$ cat src/rtl/ifid_skid_reg_pkg.sv
// Shared types for the IF/ID skid register: occupancy states, the entry record
// and the bubble instruction (addi x0,x0,0).
package ifid_skid_reg_pkg;

  localparam logic [31:0] NOP_INSTR_DEFAULT = 32'h0000_0013;

  typedef enum logic [1:0] {
    ST_EMPTY = 2'd0,
    ST_ONE   = 2'd1,
    ST_FULL  = 2'd2
  } ifid_state_e;

  typedef struct packed {
    logic        valid;
    logic [31:0] pc;
    logic [31:0] instr;
  } ifid_entry_t;

endpackage

$ cat src/rtl/ifid_skid_reg.sv
// IF/ID pipeline register with a one-entry skid buffer so o_ready is registered
// and never depends combinationally on the decode stage's i_ready.
module ifid_skid_reg
  import ifid_skid_reg_pkg::*;
#(
  parameter logic [31:0] NOP_INSTR = NOP_INSTR_DEFAULT
) (
  input  logic        i_clk,
  input  logic        i_reset_n,
  input  logic        i_valid,
  input  logic [31:0] i_pc,
  input  logic [31:0] i_instr,
  output logic        o_ready,
  input  logic        i_ready,
  input  logic        i_flush,
  output logic        o_valid,
  output logic [31:0] o_pc,
  output logic [31:0] o_pc_plus4,
  output logic [31:0] o_instr,
  output logic [15:0] o_stall_cnt
);

  ifid_state_e state_q, state_d;
  ifid_entry_t main_q, main_d;
  ifid_entry_t skid_q, skid_d;
  logic        ready_q, ready_d;
  logic [15:0] stall_q, stall_d;

  logic        accept, consume;
  ifid_entry_t in_entry;

  assign accept   = i_valid & ready_q;
  assign consume  = main_q.valid & i_ready;
  assign in_entry = '{valid: 1'b1, pc: i_pc, instr: i_instr};

  always_comb begin
    state_d = state_q;
    main_d  = main_q;
    skid_d  = skid_q;
    if (i_flush) begin
      // pc fields are kept so o_pc holds its last value while idle
      state_d      = ST_EMPTY;
      main_d.valid = 1'b0;
      skid_d.valid = 1'b0;
    end else begin
      case (state_q)
        ST_EMPTY: begin
          if (accept) begin
            main_d  = in_entry;
            state_d = ST_ONE;
          end
        end
        ST_ONE: begin
          if (accept && !consume) begin
            skid_d  = in_entry;
            state_d = ST_FULL;
          end else if (accept && consume) begin
            main_d  = in_entry;
          end else if (consume) begin
            main_d.valid = 1'b0;
            state_d      = ST_EMPTY;
          end
        end
        ST_FULL: begin
          if (consume) begin
            main_d       = skid_q;
            skid_d.valid = 1'b0;
            state_d      = ST_ONE;
          end
        end
        default: begin
          state_d      = ST_EMPTY;
          main_d.valid = 1'b0;
          skid_d.valid = 1'b0;
        end
      endcase
    end
    ready_d = (state_d != ST_FULL);
  end

  always_comb begin
    stall_d = stall_q;
    if (main_q.valid && !i_ready && (stall_q != 16'hFFFF))
      stall_d = stall_q + 16'd1;
  end

  always_ff @(posedge i_clk or negedge i_reset_n) begin
    if (!i_reset_n) begin
      state_q <= ST_EMPTY;
      main_q  <= '{valid: 1'b0, pc: 32'd0, instr: NOP_INSTR};
      skid_q  <= '{valid: 1'b0, pc: 32'd0, instr: NOP_INSTR};
      ready_q <= 1'b1;
      stall_q <= 16'd0;
    end else begin
      state_q <= state_d;
      main_q  <= main_d;
      skid_q  <= skid_d;
      ready_q <= ready_d;
      stall_q <= stall_d;
    end
  end

  assign o_ready     = ready_q;
  assign o_valid     = main_q.valid;
  assign o_pc        = main_q.pc;
  assign o_pc_plus4  = main_q.pc + 32'd4;
  assign o_instr     = main_q.valid ? main_q.instr : NOP_INSTR;
  assign o_stall_cnt = stall_q;

endmodule

$ cat config.mk
export PLATFORM = ihp-sg13g2
export DESIGN_NAME = ifid_skid_reg
export DESIGN_NICKNAME = d
export VERILOG_FILES = /design/src/rtl/ifid_skid_reg_pkg.sv /design/src/rtl/ifid_skid_reg.sv
export SDC_FILE = /design/constraint.sdc
export NUM_CORES = 1
export LEC_CHECK = 0
export BUFFER_PORTS_ARGS = -buffer_cell sg13g2_buf_2
export CAP_MARGIN = 20
export CORE_UTILIZATION = 45
export CTS_BUF_LIST = sg13g2_buf_8
export DETAILED_ROUTE_END_ITERATION = 10
export PLACE_DENSITY = 0.75
export SLEW_MARGIN = 20
export SYNTH_ARGS = -nofsm -noshare
export SYNTH_HDL_FRONTEND = slang
export SYNTH_SLANG_ARGS = --single-unit
$ cat constraint.sdc
create_clock -name i_clk -period 2.65 [get_ports i_clk]
set_clock_uncertainty 0.15 [all_clocks]
set_input_delay 0.1325 -clock i_clk [delete_from_list [all_inputs] [get_ports i_clk]]
set_output_delay 0.1325 -clock i_clk [all_outputs]
set_load 0.01 [all_outputs]
$ cat ihp-sg13g2_excerpts/config.mk
# Excerpt of ihp-sg13g2/config.mk
# A value set with ?= is a default, which the design's own settings replace.
export DONT_USE_CELLS += \
sg13g2_lgcp_1 \
sg13g2_sighold \
sg13g2_slgcp_1 \
sg13g2_dfrbp_2
export MIN_ROUTING_LAYER    ?= Metal2
export MAX_ROUTING_LAYER    ?= Metal5
$ cat ihp-sg13g2_excerpts/tech.lef
# Excerpt of ihp-sg13g2/lef/sg13g2_tech.lef
LAYER Metal1
  TYPE ROUTING ;
  DIRECTION HORIZONTAL ;
  PITCH 0.42 ;
  WIDTH 0.16 ;
END Metal1
LAYER Metal2
  TYPE ROUTING ;
  DIRECTION VERTICAL ;
  PITCH 0.48 ;
  WIDTH 0.20 ;
END Metal2
LAYER Metal3
  TYPE ROUTING ;
  DIRECTION HORIZONTAL ;
  PITCH 0.42 ;
  WIDTH 0.20 ;
END Metal3
LAYER Metal4
  TYPE ROUTING ;
  DIRECTION VERTICAL ;
  PITCH 0.48 ;
  WIDTH 0.20 ;
END Metal4
LAYER Metal5
  TYPE ROUTING ;
  DIRECTION HORIZONTAL ;
  PITCH 0.42 ;
  WIDTH 0.20 ;
END Metal5
# Excerpt of ihp-sg13g2/lef/sg13g2_stdcell.lef
SITE CoreSite
  CLASS CORE ;
  SIZE 0.48 BY 3.78 ;
END CoreSite
$ cat ihp-sg13g2_excerpts/setRC.tcl
# Excerpt of ihp-sg13g2/setRC.tcl
# Resistance in kohm and capacitance in pF, per um of wire. Final timing uses extracted values instead.
set_layer_rc -layer Metal2 -resistance 2.53519E-03 -capacitance 1.69121E-04
set_layer_rc -layer Metal3 -resistance 1.54329E-03 -capacitance 1.82832E-04
set_layer_rc -layer Metal4 -resistance 6.31424E-04 -capacitance 1.66454E-04
set_layer_rc -layer Metal5 -resistance 6.84051E-04 -capacitance 8.57431E-05
set_wire_rc -signal -resistance 2.07259E-03 -capacitance 1.73072E-04
set_wire_rc -clock -resistance 2.48603E-03 -capacitance 1.44812E-04
$ cat ihp-sg13g2_excerpts/cells.lib
/* An excerpt, not the whole library; the values are those that the flow read. Cells: for some kinds
   of gate, the type with the most total area after synthesis (run 1). It also covers part of the
   worst setup path after layout (run 1). Delay tables are given for some arcs of that path. The
   other tables are samples, cut to their first index points. Other cells, attributes and tables are
   omitted. */
/* ihp-sg13g2/lib/sg13g2_stdcell_typ_1p20V_25C.lib */
library (sg13g2_stdcell_typ_1p20V_25C) {
  delay_model : table_lookup;
  capacitive_load_unit (1,pf);
  leakage_power_unit : "1pW";
  time_unit : "1ns";
  voltage_unit : "1V";
  input_threshold_pct_fall : 50;
  input_threshold_pct_rise : 50;
  nom_temperature : 25;
  nom_voltage : 1.2;
  output_threshold_pct_fall : 50;
  output_threshold_pct_rise : 50;
  slew_lower_threshold_pct_fall : 20;
  slew_lower_threshold_pct_rise : 20;
  slew_upper_threshold_pct_fall : 80;
  slew_upper_threshold_pct_rise : 80;
  operating_conditions (sg13g2_stdcell_typ_1p20V_25C) {
    process : 1;
    temperature : 25;
    voltage : 1.2;
  }
  power_lut_template (POWER_7x7ds1) {
    variable_1 : input_transition_time;
    variable_2 : total_output_net_capacitance;
  }
  lu_table_template (TIMING_DELAY_7x7ds1) {
    variable_1 : input_net_transition;
    variable_2 : total_output_net_capacitance;
  }
  power_lut_template (passive_POWER_7x1ds1) {
    variable_1 : input_transition_time;
  }
  cell (sg13g2_and2_1) {
    area : 9.072;
    cell_leakage_power : 137.61;
    pin (X) {
      direction : "output";
      function : "(A*B)";
    }
    pin (A) {
      direction : "input";
      capacitance : 0.00254256;
      rise_capacitance : 0.00254437;
      fall_capacitance : 0.00254074;
    }
    pin (B) {
      direction : "input";
      capacitance : 0.00253612;
      rise_capacitance : 0.0025895;
      fall_capacitance : 0.00248274;
    }
  }
  cell (sg13g2_and4_1) {
    area : 14.5152;
    pin (X) {
      direction : "output";
      function : "(A*B*C*D)";
      timing () {
        related_pin : "D";
        timing_sense : positive_unate;
        timing_type : combinational;
        cell_rise (TIMING_DELAY_7x7ds1) {
          index_1 ("0.0186, 0.0966, 0.174, 0.3294, 0.6408, 1.263, 2.5074");
          index_2 ("0.001, 0.0234, 0.039, 0.0648, 0.108, 0.18, 0.3");
          values ( \
            "0.139669, 0.222515, 0.268042, 0.340424, 0.460277, 0.659686, 0.992166", \
            "0.167619, 0.250848, 0.296248, 0.368772, 0.488779, 0.688332, 1.02136", \
            "0.188147, 0.272422, 0.317811, 0.390374, 0.51056, 0.710065, 1.04319", \
            "0.219707, 0.306693, 0.352879, 0.425586, 0.545731, 0.74549, 1.07782", \
            "0.266848, 0.358678, 0.406037, 0.478739, 0.599117, 0.799065, 1.13135", \
            "0.328531, 0.433812, 0.482444, 0.556144, 0.67682, 0.876498, 1.209", \
            "0.406744, 0.535035, 0.590055, 0.667628, 0.790693, 0.991839, 1.32368" \
          );
        }
      }
    }
    pin (A) {
      direction : "input";
      capacitance : 0.00236977;
      rise_capacitance : 0.0023564;
      fall_capacitance : 0.00238314;
    }
    pin (B) {
      direction : "input";
      capacitance : 0.00249579;
      rise_capacitance : 0.00253026;
      fall_capacitance : 0.00246131;
    }
    pin (C) {
      direction : "input";
      capacitance : 0.00249119;
      rise_capacitance : 0.00253497;
      fall_capacitance : 0.00244741;
    }
    pin (D) {
      direction : "input";
      capacitance : 0.00249915;
      rise_capacitance : 0.00255237;
      fall_capacitance : 0.00244592;
    }
  }
  cell (sg13g2_buf_2) {
    area : 9.072;
    pin (X) {
      direction : "output";
      function : "A";
      timing () {
        related_pin : "A";
        timing_sense : positive_unate;
        timing_type : combinational;
        cell_rise (TIMING_DELAY_7x7ds1) {
          index_1 ("0.0186, 0.0966, 0.174, 0.3294, 0.6408, 1.263, 2.5074");
          index_2 ("0.001, 0.0468, 0.078, 0.1296, 0.216, 0.36, 0.6");
          values ( \
            "0.0560683, 0.126202, 0.169967, 0.241918, 0.362315, 0.562233, 0.895548", \
            "0.0935084, 0.164723, 0.20844, 0.280341, 0.400506, 0.601202, 0.934418", \
            "0.117733, 0.190429, 0.234213, 0.306203, 0.42641, 0.626761, 0.960431", \
            "0.152792, 0.229717, 0.272788, 0.344359, 0.46425, 0.664215, 0.997503", \
            "0.200937, 0.287749, 0.330368, 0.401223, 0.520785, 0.719891, 1.05289", \
            "0.26609, 0.368462, 0.411913, 0.48229, 0.601108, 0.800279, 1.13212", \
            "0.354724, 0.48041, 0.528316, 0.600564, 0.719995, 0.917843, 1.24889" \
          );
        }
      }
    }
    pin (A) {
      direction : "input";
      capacitance : 0.00261926;
      rise_capacitance : 0.002663;
      fall_capacitance : 0.00257552;
    }
  }
  cell (sg13g2_dfrbpq_1) {
    area : 48.9888;
    cell_leakage_power : 510.516;
    pin (Q) {
      direction : "output";
      function : "IQ";
    }
    pin (CLK) {
      direction : "input";
      capacitance : 0.00276968;
      rise_capacitance : 0.00296935;
      fall_capacitance : 0.00253673;
      internal_power () {
        rise_power (passive_POWER_7x1ds1) {
          index_1 ("0.0186, 0.0966");
          values ( \
            "0.0110468, 0.0106605" \
          );
        }
      }
    }
    pin (D) {
      direction : "input";
      capacitance : 0.00141962;
      rise_capacitance : 0.00140953;
      fall_capacitance : 0.00142972;
    }
    pin (RESET_B) {
      direction : "input";
      capacitance : 0.00508666;
      rise_capacitance : 0.00509659;
      fall_capacitance : 0.00507838;
    }
    ff (IQ,IQN) {
      clear : "RESET_B'";
      clocked_on : "CLK";
      next_state : "D";
    }
  }
  cell (sg13g2_mux2_1) {
    area : 18.144;
    cell_leakage_power : 246.339;
    pin (X) {
      direction : "output";
      function : "(!S*A0)+(S*A1)";
      internal_power () {
        related_pin : "S";
        rise_power (POWER_7x7ds1) {
          index_1 ("0.0186, 0.0966");
          index_2 ("0.001, 0.0234, 0.039");
          values ( \
            "0.00907677, 0.00945737, 0.00948487", \
            "0.00898543, 0.00934673, 0.00940513" \
          );
        }
      }
    }
    pin (A0) {
      direction : "input";
      capacitance : 0.00278055;
      rise_capacitance : 0.00282301;
      fall_capacitance : 0.00273808;
    }
    pin (A1) {
      direction : "input";
      capacitance : 0.00288461;
      rise_capacitance : 0.0029269;
      fall_capacitance : 0.00284232;
    }
    pin (S) {
      direction : "input";
      capacitance : 0.00505031;
      rise_capacitance : 0.00509659;
      fall_capacitance : 0.00500403;
    }
  }
  cell (sg13g2_nand3_1) {
    area : 9.072;
    pin (Y) {
      direction : "output";
      function : "!(A*B*C)";
      timing () {
        related_pin : "B";
        timing_sense : negative_unate;
        timing_type : combinational;
        cell_fall (TIMING_DELAY_7x7ds1) {
          index_1 ("0.0186, 0.0966, 0.174, 0.3294, 0.6408, 1.263, 2.5074");
          index_2 ("0.001, 0.0234, 0.039, 0.0648, 0.108, 0.18, 0.3");
          values ( \
            "0.0533148, 0.188643, 0.281644, 0.435409, 0.692412, 1.12095, 1.83511", \
            "0.0793009, 0.223065, 0.316535, 0.470481, 0.727995, 1.15692, 1.87092", \
            "0.0964369, 0.254611, 0.349713, 0.504202, 0.761771, 1.19054, 1.9057", \
            "0.119542, 0.308527, 0.411013, 0.569884, 0.82877, 1.25777, 1.97299", \
            "0.151558, 0.395689, 0.514605, 0.689952, 0.960926, 1.39386, 2.10871", \
            "0.19783, 0.52577, 0.675432, 0.886294, 1.19177, 1.65365, 2.38264", \
            "0.268195, 0.709684, 0.911292, 1.18024, 1.55747, 2.09096, 2.88425" \
          );
        }
      }
    }
    pin (A) {
      direction : "input";
      capacitance : 0.00287977;
      rise_capacitance : 0.00291574;
      fall_capacitance : 0.0028438;
    }
    pin (B) {
      direction : "input";
      capacitance : 0.00300949;
      rise_capacitance : 0.00311491;
      fall_capacitance : 0.00290407;
    }
    pin (C) {
      direction : "input";
      capacitance : 0.00297917;
      rise_capacitance : 0.00310025;
      fall_capacitance : 0.00285809;
    }
  }
  cell (sg13g2_xnor2_1) {
    area : 14.5152;
    cell_leakage_power : 194.767;
    pin (Y) {
      direction : "output";
      function : "!(A^B)";
    }
    pin (A) {
      direction : "input";
      capacitance : 0.00562179;
      rise_capacitance : 0.00565498;
      fall_capacitance : 0.0055886;
    }
    pin (B) {
      direction : "input";
      capacitance : 0.00508831;
      rise_capacitance : 0.00510961;
      fall_capacitance : 0.00506701;
    }
  }
}
* The excerpt's cells in the synthesized netlist (run 1)
Instances and area:
- dfrbpq_1 | number 149, area 7299.3 µm²
- mux2_1 | number 190, area 3447.4 µm²
- and2_1 | number 39, area 353.8 µm²
- xnor2_1 | number 23, area 333.8 µm²
- nand3_1 | number 13, area 117.9 µm²
- and4_1 | number 5, area 72.6 µm²
- buf_2 | number 6, area 54.4 µm²
- other types (26) | number 192, area 2155.4 µm²
- total | number 617, area 13834.7 µm²

* Worst setup path after layout (run 1), arc by arc
With extracted wires. A load is pins plus wire; the timer also models wire resistance, so a delay can differ from the table's value at that load.
Launch: path type register to output, launch clock arrival 0.2994 ns
Arc by arc:
- dfrbpq_1 | pins CLK->Q, edges rise->rise, wire delay to the input 0.0000 ns, slew at the input 0.0261 ns, output load 0.0314 pF, cell delay 0.2473 ns
- and4_1 | pins D->X, edges rise->rise, wire delay to the input 0.0003 ns, slew at the input 0.1330 ns, output load 0.0461 pF, cell delay 0.3254 ns
- nand3_1 | pins B->Y, edges rise->fall, wire delay to the input 0.0020 ns, slew at the input 0.2005 ns, output load 0.0467 pF, cell delay 0.4062 ns
- nor4_2 | pins B->Y, edges fall->rise, wire delay to the input 0.0009 ns, slew at the input 0.4008 ns, output load 0.0061 pF, cell delay 0.2119 ns
- xor2_1 | pins B->X, edges rise->rise, wire delay to the input 0.0000 ns, slew at the input 0.1439 ns, output load 0.0066 pF, cell delay 0.1519 ns
- buf_2 | pins A->X, edges rise->rise, wire delay to the input 0.0001 ns, slew at the input 0.0851 ns, output load 0.0155 pF, cell delay 0.1104 ns
End of the path: arrival time 1.7558 ns, data required time 2.3675 ns, setup slack 0.6117 ns

==> results.toml, run 1 <==
[outcome]
run_status = "finished with violations"
violations = "max-fanout violations"

[cells_and_area]
fillers = 1523
fin_nets = 982
final_common_cell = "mux2_1"
final_core_util_pct = 57.16
antenna_cells = 0
final_cell_mix = "mux2_1, buf_2, dfrbpq_1"
final_layout_size_suffix_gt1_share_pct = 26.57
syn2layout_area_growth_pct = 25.52

[critical_path]
r2r_start = "o_valid"
worstPathArrival_ns = 1.76
endpoint_kind = "output port"
crit_required_ns = 2.37
r2r_setup_slack_ns = 0.73
reg2reg_to = "main_q[8]"
reg2reg_depth = 7
cp-start-kind = "register"
path_max_fanout = 8
worstSetupStartpoint = "o_pc[2]"
crit_type = "reg2out"

[logic_synthesis]
synth_seq_cells = 149
synth_warnings = 1
netlist-cell-type-count = 33
synth_top_flop_cell = "dfrbpq_1"
synth_area_leaders = "dfrbpq_1, mux2_1, and2_1"
synthCells = 617
synth_area_per_cell_um2 = 22.42
synth.largest_area_cell = "dfrbpq_1"
yosysSeqAreaShare_pct = 52.76
netlist_area_mm2 = 0.01383
syn_nets = 686
yosysTopAreaCellShare_pct = 52.76

[routing]
dr.pass1.iters = 4
vias = 5346
wirelength_um = 26790
drt.antenna.violating_nets = 0
drt_iter0_markers = 183
drc = 0
wl_metal3_um = 11880
dr_wl_metal4_um = 309
wl_per_cell_um = 29.05
wl_metal2_um = 14600
post_drt_via_cell_ratio = 5.798

[timing]
period_share_pct = 76.92
hold_viol_final = 0
tns_ns = 0
setup_viol = 0
drv_fanout = 1
fin_crit_ns = 2.038
slew_viol_final = 0
max_freq_ghz = 0.4906
rsz0062_at_grt = "no"
worstMarginPinSlew_ns = 0.4009
relSlewSlack_pct = 84.01

[pwr]
seqPwrFrac_pct = 55.9
peakVddDrop_mv = 4.017
p_leak_nw = 962.9
switching_power_mw = 1.679
netSwitchingFraction_pct = 20.72
powerDensity_mw_per_mm2 = 466.6
comb_power_share_pct = 18.6
internal_power_mw = 6.423
clockPowerShare_pct = 25.4

[clock_network]
clock-sinks = 149
hold_buffers = 68
clockBufferDepth = 3
cts_tree = "done"
cts_setup_buffers = 0
clk_latency_ns = 0.30
postCtsResizedCells = 0
cts_root_buf = "buf_8"
numCtsBuffers = 49
clk_pin_slew_ns = 0.03
htreeDepth = 5

[hold_path]
hold_class = "in2async"

[run]
drv_cap = 0

[grt]
grt_overflow_total = 0
grt_pass1_vias = 5778
antenna_found_initial = 0
grt_max_degree = 17
track_usage_pct = 8.075
grt_first_pass_wirelength_um = 41180

[floorplan]
nWellTaps = 0
fp.dieW_um = 210.3
die_y_um = 210.3
fp-row-count = 46
ioPinCount = 183
dieArea_mm2 = 0.04424
initial_utilization_pct = 45.54
core_mm2 = 0.03038

[placement]
dp.final_hpwl_um = 19650
portBuffers = 182
gp_congestion = 0.5656
[sequential cells by signal (all words and copies together) (netlist names)]
register	flops
o_ready	1
o_valid	1
main_q	32
o_stall_cnt	16
skid_q	65
o_pc	32
state_q	2
[routing by layer]
metal | global-route usage, % | part of all wire, % | vias up
Metal5 | 0 | 0 | -
Metal3 | 12.88 | 44 | 63
Metal2 | 20.12 | 54 | 2444
Metal4 | 0.08006 | 1.2 | 0
Metal1 | - | - | 2839
[cell type report]
type                            count  area (um^2)  area share [%]
Clock buffer                       49         1156           6.656
Clock inverter                     11        59.88          0.3448
Inverter                           16        87.09          0.5015
Timing Repair Buffer              314         3231           18.61
Multi-Input combinational cell    383         5532           31.86
Sequential cell                   149         7299           42.03
[kinds of logic (layout without fill, tap and decap cells)]
family / count (synthesis) / after routing / synth area share (%)
compound gates: 24 / 24 / 1.665
xor+xnor: 37 / 37 / 3.882
mux: 190 / 190 / 24.92
simple gates: 132 / 132 / 9.521
flops: 149 / 149 / 52.76
buf+inv: 85 / 390 / 7.253
[worst max-delay path, stage by stage, from the launching register on]
cell and delay, ns:
dfrbpq_1 0.25, and4_1 0.33, nand3_1 0.41, nor4_2 0.21
xor2_1 0.15, buf_2 0.11
[synth_stat cells, types with 4 or more instances]
library cell and n:
dfrbpq_1 149, xor2_1 14, buf_16 6, and2_1 39
buf_2 6, buf_1 44, mux2_1 190, inv_1 16
nand3_1 13, and3_1 5, nor3_1 9, nand2b_1 4
buf_8 9, nor4_2 4, nor2_1 12, a21oi_1 17
buf_4 4, xnor2_1 23, and4_1 5, nand2_1 14
nand4_1 13
[how the worst max path moves through the flow]
| stage | end | slack, ns |
|---|---|---|
| finish | o_pc_plus4[28] | 0.61 |
| global route | o_pc_plus4[28] | 0.45 |
| CTS | o_pc_plus4[24] | 0.61 |
| detailed placement | o_pc[0] | 0.68 |
| global placement | main_q[6] | 0.80 |
| floorplan | o_pc_plus4[18] | 1.34 |
[power groups by stage]
stage	combinational [mW]	clock (mW)	sequential, mW
after global placement	1.42	0	4.55
after detailed placement	1.45	0	4.55
after global routing	1.63	2.20	4.61
after CTS	1.52	2.09	4.54
after floorplan	0.998	0	4.42
final	1.51	2.06	4.53
[stage by stage]
| stage | hold slack [ns] | power [mW] | std cells | cell area [um^2] | setup slack, ns |
|---|---|---|---|---|---|
| after floorplan | 0.03522 | 5.420 | 617 | 13830 | 1.342 |
| after global placement | 0.1279 | 5.967 | 794 | 15040 | 0.7987 |
| after detailed placement | 0.1358 | 6.001 | 794 | 15040 | 0.6838 |
| after CTS | 0.1185 | 8.143 | 922 | 17370 | 0.6063 |
| after global routing | 0.1409 | 8.443 | 922 | 17370 | 0.4489 |
| final | 0.1125 | 8.103 | 922 | 17370 | 0.6117 |
Note: power is estimated with default switching activity, not from simulation.
==> run 2, diff against run 1 <==
--- a/config.mk
+++ b/config.mk
@@ -5,6 +5,7 @@
 export SDC_FILE = /design/constraint.sdc
 export NUM_CORES = 1
 export LEC_CHECK = 0
+export ABC_AREA = 1
 export BUFFER_PORTS_ARGS = -buffer_cell sg13g2_buf_2
 export CAP_MARGIN = 20
 export CORE_UTILIZATION = 45
==> constraint.sdc (replaced) <==
create_clock -name i_clk -period 2.1 [get_ports i_clk]
set_clock_uncertainty 0.15 [all_clocks]
set_input_delay 0.105 -clock i_clk [delete_from_list [all_inputs] [get_ports i_clk]]
set_output_delay 0.105 -clock i_clk [all_outputs]
set_load 0.01 [all_outputs]
==> run 2 against run 1 <==
Compared with the run above:
- the run ends with max-fanout violations, negative setup slack unresolved
- setup slack got worse by 1.2 ns
- largest cell class unchanged
- utilization rose by 5.0 points
- highest routed layer is now Metal5
- critical path type unchanged
- via count grew 37%
- critical endpoint is now o_pc_plus4[30]
- sequential power rose by 25%
- final area increased by 4.9%
- clock-buffer cell count did not move
- combinational power is 56% higher
- non-clock buffer count rose by 100
==> results.toml, run 2 <==
[clock_network]
clockBufferDepth = 3
cts_root_buf = "buf_8"
cts_tree = "done"
clk_pin_slew_ns = 0.03
clock-sinks = 149
htreeDepth = 5
clk_latency_ns = 0.30
numCtsBuffers = 49

[logic_synthesis]
synth_comb_area_leader = "simple AND/OR/NAND/NOR gates"
syn_nets = 999
netlist_area_mm2 = 0.01347
synth_warnings = 1
netlist_top_cells_count = "dfrbpq_1, nor2_1, inv_1"
synth_area_leaders = "dfrbpq_1, a21oi_1, nor2_1"
synthCells = 930
synth.largest_area_cell = "dfrbpq_1"
yosysMostFrequentCell = "dfrbpq_1"
synth_area_per_cell_um2 = 14.48
synth_mux_area_share_pct = 0
yosysTopAreaCellShare_pct = 54.20
synth_compound_area_share_pct = 14.79
synth_seq_cells = 149
yosys.area_share.simple_pct = 18.05
netlist-cell-type-count = 23
yosysSeqAreaShare_pct = 54.20
synth_top_flop_cell = "dfrbpq_1"
synth_xor_area_share_pct = 2.802

[floorplan]
nWellTaps = 0
fp.dieW_um = 208
dieArea_mm2 = 0.04326
die_y_um = 208
core_mm2 = 0.02931
fp-row-count = 45
initial_utilization_pct = 45.95
ioPinCount = 183

[timing]
rsz0062_at_grt = "yes"
max_freq_ghz = 0.3717
slew_viol_final = 0
drv_fanout = 1
period_share_pct = 128.1
fin_hold_ws_ns = 0.02255
relSlewSlack_pct = 79.18
setup_viol = 15
fin_crit_ns = 2.690
setup_ws_ns = -0.5900
worstMarginPinSlew_ns = 0.5222
hold_viol_final = 0

[grt]
grt_overflow_total = 0
grt_max_degree = 17
antenna_found_initial = 0
track_usage_pct = 9.881
grt_first_pass_wirelength_um = 49690
grt_pass1_vias = 7568

[critical_path]
cp_slowest_cell = "nand3_1"
worstPathArrival_ns = 2.44
crit_required_ns = 1.85
crit_type = "reg2out"
path_common_cell = "nor3_2"
crit_path_cell_trace = "nand2_2, nor3_2, nand4_1, nor3_2, nand4_1, buf_2, nor3_2, nand3_1, nor3_2, nand3_1, nor3_2, nand3_1, nand2_1, buf_2"
r2r_start = "o_stall_cnt[0]"
cp_num_buf_inv = 2
worstSetupStartpoint = "o_pc[3]"
endpoint_kind = "output port"
path_max_fanout = 4
critPathTopFamily = "simple AND/OR/NAND/NOR gates"
slowest_delay_ns = 0.20
cp-start-kind = "register"

[outcome]
run_status = "finished with violations"
violations = "max-fanout violations, negative setup slack"

[pwr]
p_leak_nw = 834.0
finalPower_mw = 10.67
peakVddDrop_mv = 7.755
powerDensity_mw_per_mm2 = 585.7

[routing]
vias = 7308
drt_iter0_markers = 336
drt.antenna.violating_nets = 0
wirelength_um = 31860
wl_per_cell_um = 24.12
dr.pass1.iters = 4
post_drt_via_cell_ratio = 5.532
drc = 0

[cells_and_area]
final_common_cell = "buf_2"
largest_reg_flops = 65
antenna_cells = 0
fillers = 1491
final_layout_size_suffix_gt1_share_pct = 21.80
syn2layout_area_growth_pct = 35.21
fin_nets = 1381
largest-register = "skid_q"
final_cell_mix = "buf_2, inv_1, dfrbpq_1"

[hold_path]
min_from = "i_valid"
hold_class = "in2reg"

[placement]
gp_congestion = 0.5160
dp.final_hpwl_um = 20970
portBuffers = 182

[run]
drv_cap = 0
==> run 2: cell families after synthesis <==
logic type | after synthesis
flops | 149
buf+inv | 222
simple gates | 314
compound gates | 219
xor+xnor | 26
==> run 2: cell type report <==
class,instances,area [um^2],share of cell area (%)
clock buffer,49,1156,6.347
clock inverter,11,59.88,0.3288
inverter,139,765.7,4.204
multi-input combinational,559,4846,26.61
sequential,149,7307,40.12
timing repair buffer,414,4077,22.39
==> run 2: metal layers <==
metal / GRT usage (%) / wire length [um] / share of wire [%]
Metal5: 0 / 3 / 0.0094
Metal3: 14.73 / 13130 / 41
Metal2: 25.16 / 17290 / 54
Metal4: 0.7993 / 1439 / 4.5
==> run 2: path summary, 6_finish.rpt <==
path	end	slack (ns)	cells after the start
max in group asynchronous	skid_q[60]	1.19	4
setup reg to reg	o_stall_cnt[9]	0.12	19
hold reg to reg	skid_q[7]	0.14	2
hold / removal	state_q[0]	0.02	6
setup / recovery	o_pc_plus4[30]	-0.59	14
min in group asynchronous	skid_q[4]	0.04	2
==> run 2: through the flow <==
step | utilization [%] | area [um^2] | TNS, ns | std cells | setup slack (ns)
floorplan | - | 13470 | 0 | 930 | 0.1618
global placement | 52.47 | 15380 | 0 | 1138 | 0.05995
detailed placement | 52.47 | 15380 | -0.04104 | 1138 | -0.02305
CTS | 62.11 | 18210 | -3.087 | 1332 | -0.2745
global route | 62.13 | 18210 | -8.200 | 1321 | -0.7190
finish | 62.13 | 18210 | -5.989 | 1321 | -0.5900
==> run 2: timing repair <==
item | in CTS | in global routing
resized for setup | 15 | 17
setup buffers | 69 | 18
endpoints found under the setup margin | 18 | 33
hold buffers | 66 | 0
pin swaps | 10 | 18
hold endpoints to repair | 136 | 0
==> run 2: tightest hold or removal path, stage by stage <==
cell and delay [ns]:
buf_2 0.05, nand2_1 0.05, inv_1 0.07, nor2_1 0.04, inv_1 0.05, a21oi_1 0.07
==> run 2: power by group <==
group	switching, mW	internal [mW]
Clock	0.913	1.72
Sequential	0.390	5.29
Combinational	1.34	1.01
Total	2.65	8.02
==> run 3, diff against run 2 <==
--- a/config.mk
+++ b/config.mk
@@ -11,6 +11,7 @@
 export CORE_UTILIZATION = 45
 export CTS_BUF_LIST = sg13g2_buf_8
 export DETAILED_ROUTE_END_ITERATION = 10
+export HOLD_SLACK_MARGIN = 0.05
 export PLACE_DENSITY = 0.75
 export SLEW_MARGIN = 20
 export SYNTH_ARGS = -nofsm -noshare
==> run 3 against run 2 <==
Compared with the run above:
- the flow still finishes with violations (max-fanout violations, negative setup slack)
- sequential power is essentially flat
- fmax hardly changed
- sequential share of layout area shrank 0.072 points
- utilization increased by 0.11 points
- final cell count increased by 0.15%
- critical path type unchanged
- highest routed layer is now Metal4
==> results.toml, run 3 (synthesized netlist as in run 2, its figures left out) <==
[hold_path]
min_to = "skid_q[14]"
holdPathStages = 2
hold_class = "reg2reg"
min_from = "skid_q[14]"

[timing]
relSlewSlack_pct = 79.20
drv_fanout = 1
setup_viol = 15
fin_crit_ns = 2.690
hold_viol_final = 0
setup_ws_ns = -0.5901
worstMarginPinSlew_ns = 0.5215
max_freq_ghz = 0.3717
slew_viol_final = 0
rsz0062_at_grt = "yes"
period_share_pct = 128.1

[cells_and_area]
final_layout_size_suffix_gt1_share_pct = 21.77
fin_nets = 1383
final_cell_mix = "buf_2, inv_1, dfrbpq_1"
largest-register = "skid_q"
largest_reg_flops = 65
final_common_cell = "buf_2"
final_cell_area_mm2 = 0.01824
syn2layout_area_growth_pct = 35.46
antenna_cells = 0
final_core_util_pct = 62.24
fillers = 1488

[critical_path]
crit_required_ns = 1.85
endpoint_kind = "output port"
r2r_setup_slack_ns = 0.12
path_common_cell = "nor3_2"
path_max_fanout = 4
crit_type = "reg2out"
worstPathArrival_ns = 2.44
cp-start-kind = "register"
reg2reg_depth = 19
crit_path_cell_trace = "nand2_2, nor3_2, nand4_1, nor3_2, nand4_1, buf_2, nor3_2, nand3_1, nor3_2, nand3_1, nor3_2, nand3_1, nand2_1, buf_2"
reg2reg_to = "o_stall_cnt[9]"
cp_slowest_cell = "nor3_2"
slowest_delay_ns = 0.21
r2r_start = "o_stall_cnt[0]"

[clock_network]
htreeDepth = 5
clockBufferDepth = 3
clk_latency_ns = 0.30
clock-sinks = 149
cts_tree = "done"
numCtsBuffers = 49
clk_pin_slew_ns = 0.03
cts_root_buf = "buf_8"

[outcome]
violations = "max-fanout violations, negative setup slack"
run_status = "finished with violations"

[pwr]
p_leak_nw = 833.2
peakVddDrop_mv = 7.774
powerDensity_mw_per_mm2 = 584.8
finalPower_mw = 10.67

[routing]
wl_metal3_um = 13160
drt.antenna.violating_nets = 0
wl_metal2_um = 17110
drc = 0
wirelength_um = 31850
post_drt_via_cell_ratio = 5.540
drt_iter0_markers = 352
vias = 7329
dr.pass1.iters = 4
dr_wl_metal4_um = 1578
wl_per_cell_um = 24.07

[floorplan]
dieArea_mm2 = 0.04326
die_y_um = 208
fp-row-count = 45
ioPinCount = 183
initial_utilization_pct = 45.95
fp.dieW_um = 208
core_mm2 = 0.02931
nWellTaps = 0

[grt]
track_usage_pct = 9.875
grt_pass1_vias = 7566
antenna_found_initial = 0
grt_max_degree = 17
grt_overflow_total = 0
grt_first_pass_wirelength_um = 49650

[placement]
gp_congestion = 0.5160
portBuffers = 182
dp.final_hpwl_um = 20970
place_ws_ns = -0.02305
placed_area_mm2 = 0.01538

[run]
drv_cap = 0
## run 3: changes by cell type in the layout (fill, tap and decap cells not counted), sizes merged
cell / delta
dlygate4sd3: +2
## run 3: worst max path at each step
stage,slack (ns),start,cells after the start,end
after floorplan,0.16,o_pc[2],10,o_pc_plus4[28]
after global placement,0.06,o_pc[2],13,o_pc_plus4[30]
after detailed placement,-0.02,o_pc[2],13,o_pc_plus4[30]
after CTS,-0.27,o_pc[3],13,o_pc_plus4[30]
after global routing,-0.72,o_pc[2],14,o_pc_plus4[30]
final,-0.59,o_pc[3],14,o_pc_plus4[30]
## run 3: worst max-delay path: cells and delay by family, from the launching register on
kind | cells | cell delay [ns]
flops | 1 | 0.19
simple gates | 12 | 1.75
buf+inv | 2 | 0.21
## run 3: repair_timing
item | in CTS | in global routing
setup buffers | 69 | 18
resized for setup | 15 | 17
hold endpoints to repair | 141 | 0
pin swaps | 10 | 18
endpoints found under the setup margin | 18 | 33
hold buffers | 68 | 0
## run 3: layout make-up
cell class	instances	area [um^2]	area share (%)
clock buffers	49	1156	6.335
clock inverters	11	59.88	0.3282
flip-flops and latches	149	7307	40.05
multi-input cells	559	4846	26.56
repair buffers	416	4110	22.53
inverters	139	765.7	4.197
## run 3: routing by layer
metal	share of wire (%)	vias up	global-route usage, %
Metal3	41	235	14.72
Metal5	0	-	0
Metal2	54	3306	25.14
Metal4	5.0	0	0.7993
Metal1	-	3788	-
## run 3: through the flow
stage                     TNS [ns]  hold slack (ns)  instances
final                       -5.983           0.1366       1323
after detailed placement  -0.04104           0.1076       1138
after global placement           0           0.1056       1138
after global routing        -8.200           0.1520       1323
after floorplan                  0          0.03648        930
after CTS                   -3.087           0.1397       1334
## run 3: report_power, final
part / total (mW) / internal (mW) / switching, mW
clock: 2.64 / 1.72 / 0.915
combinational: 2.36 / 1.01 / 1.34
sequential: 5.68 / 5.29 / 0.389
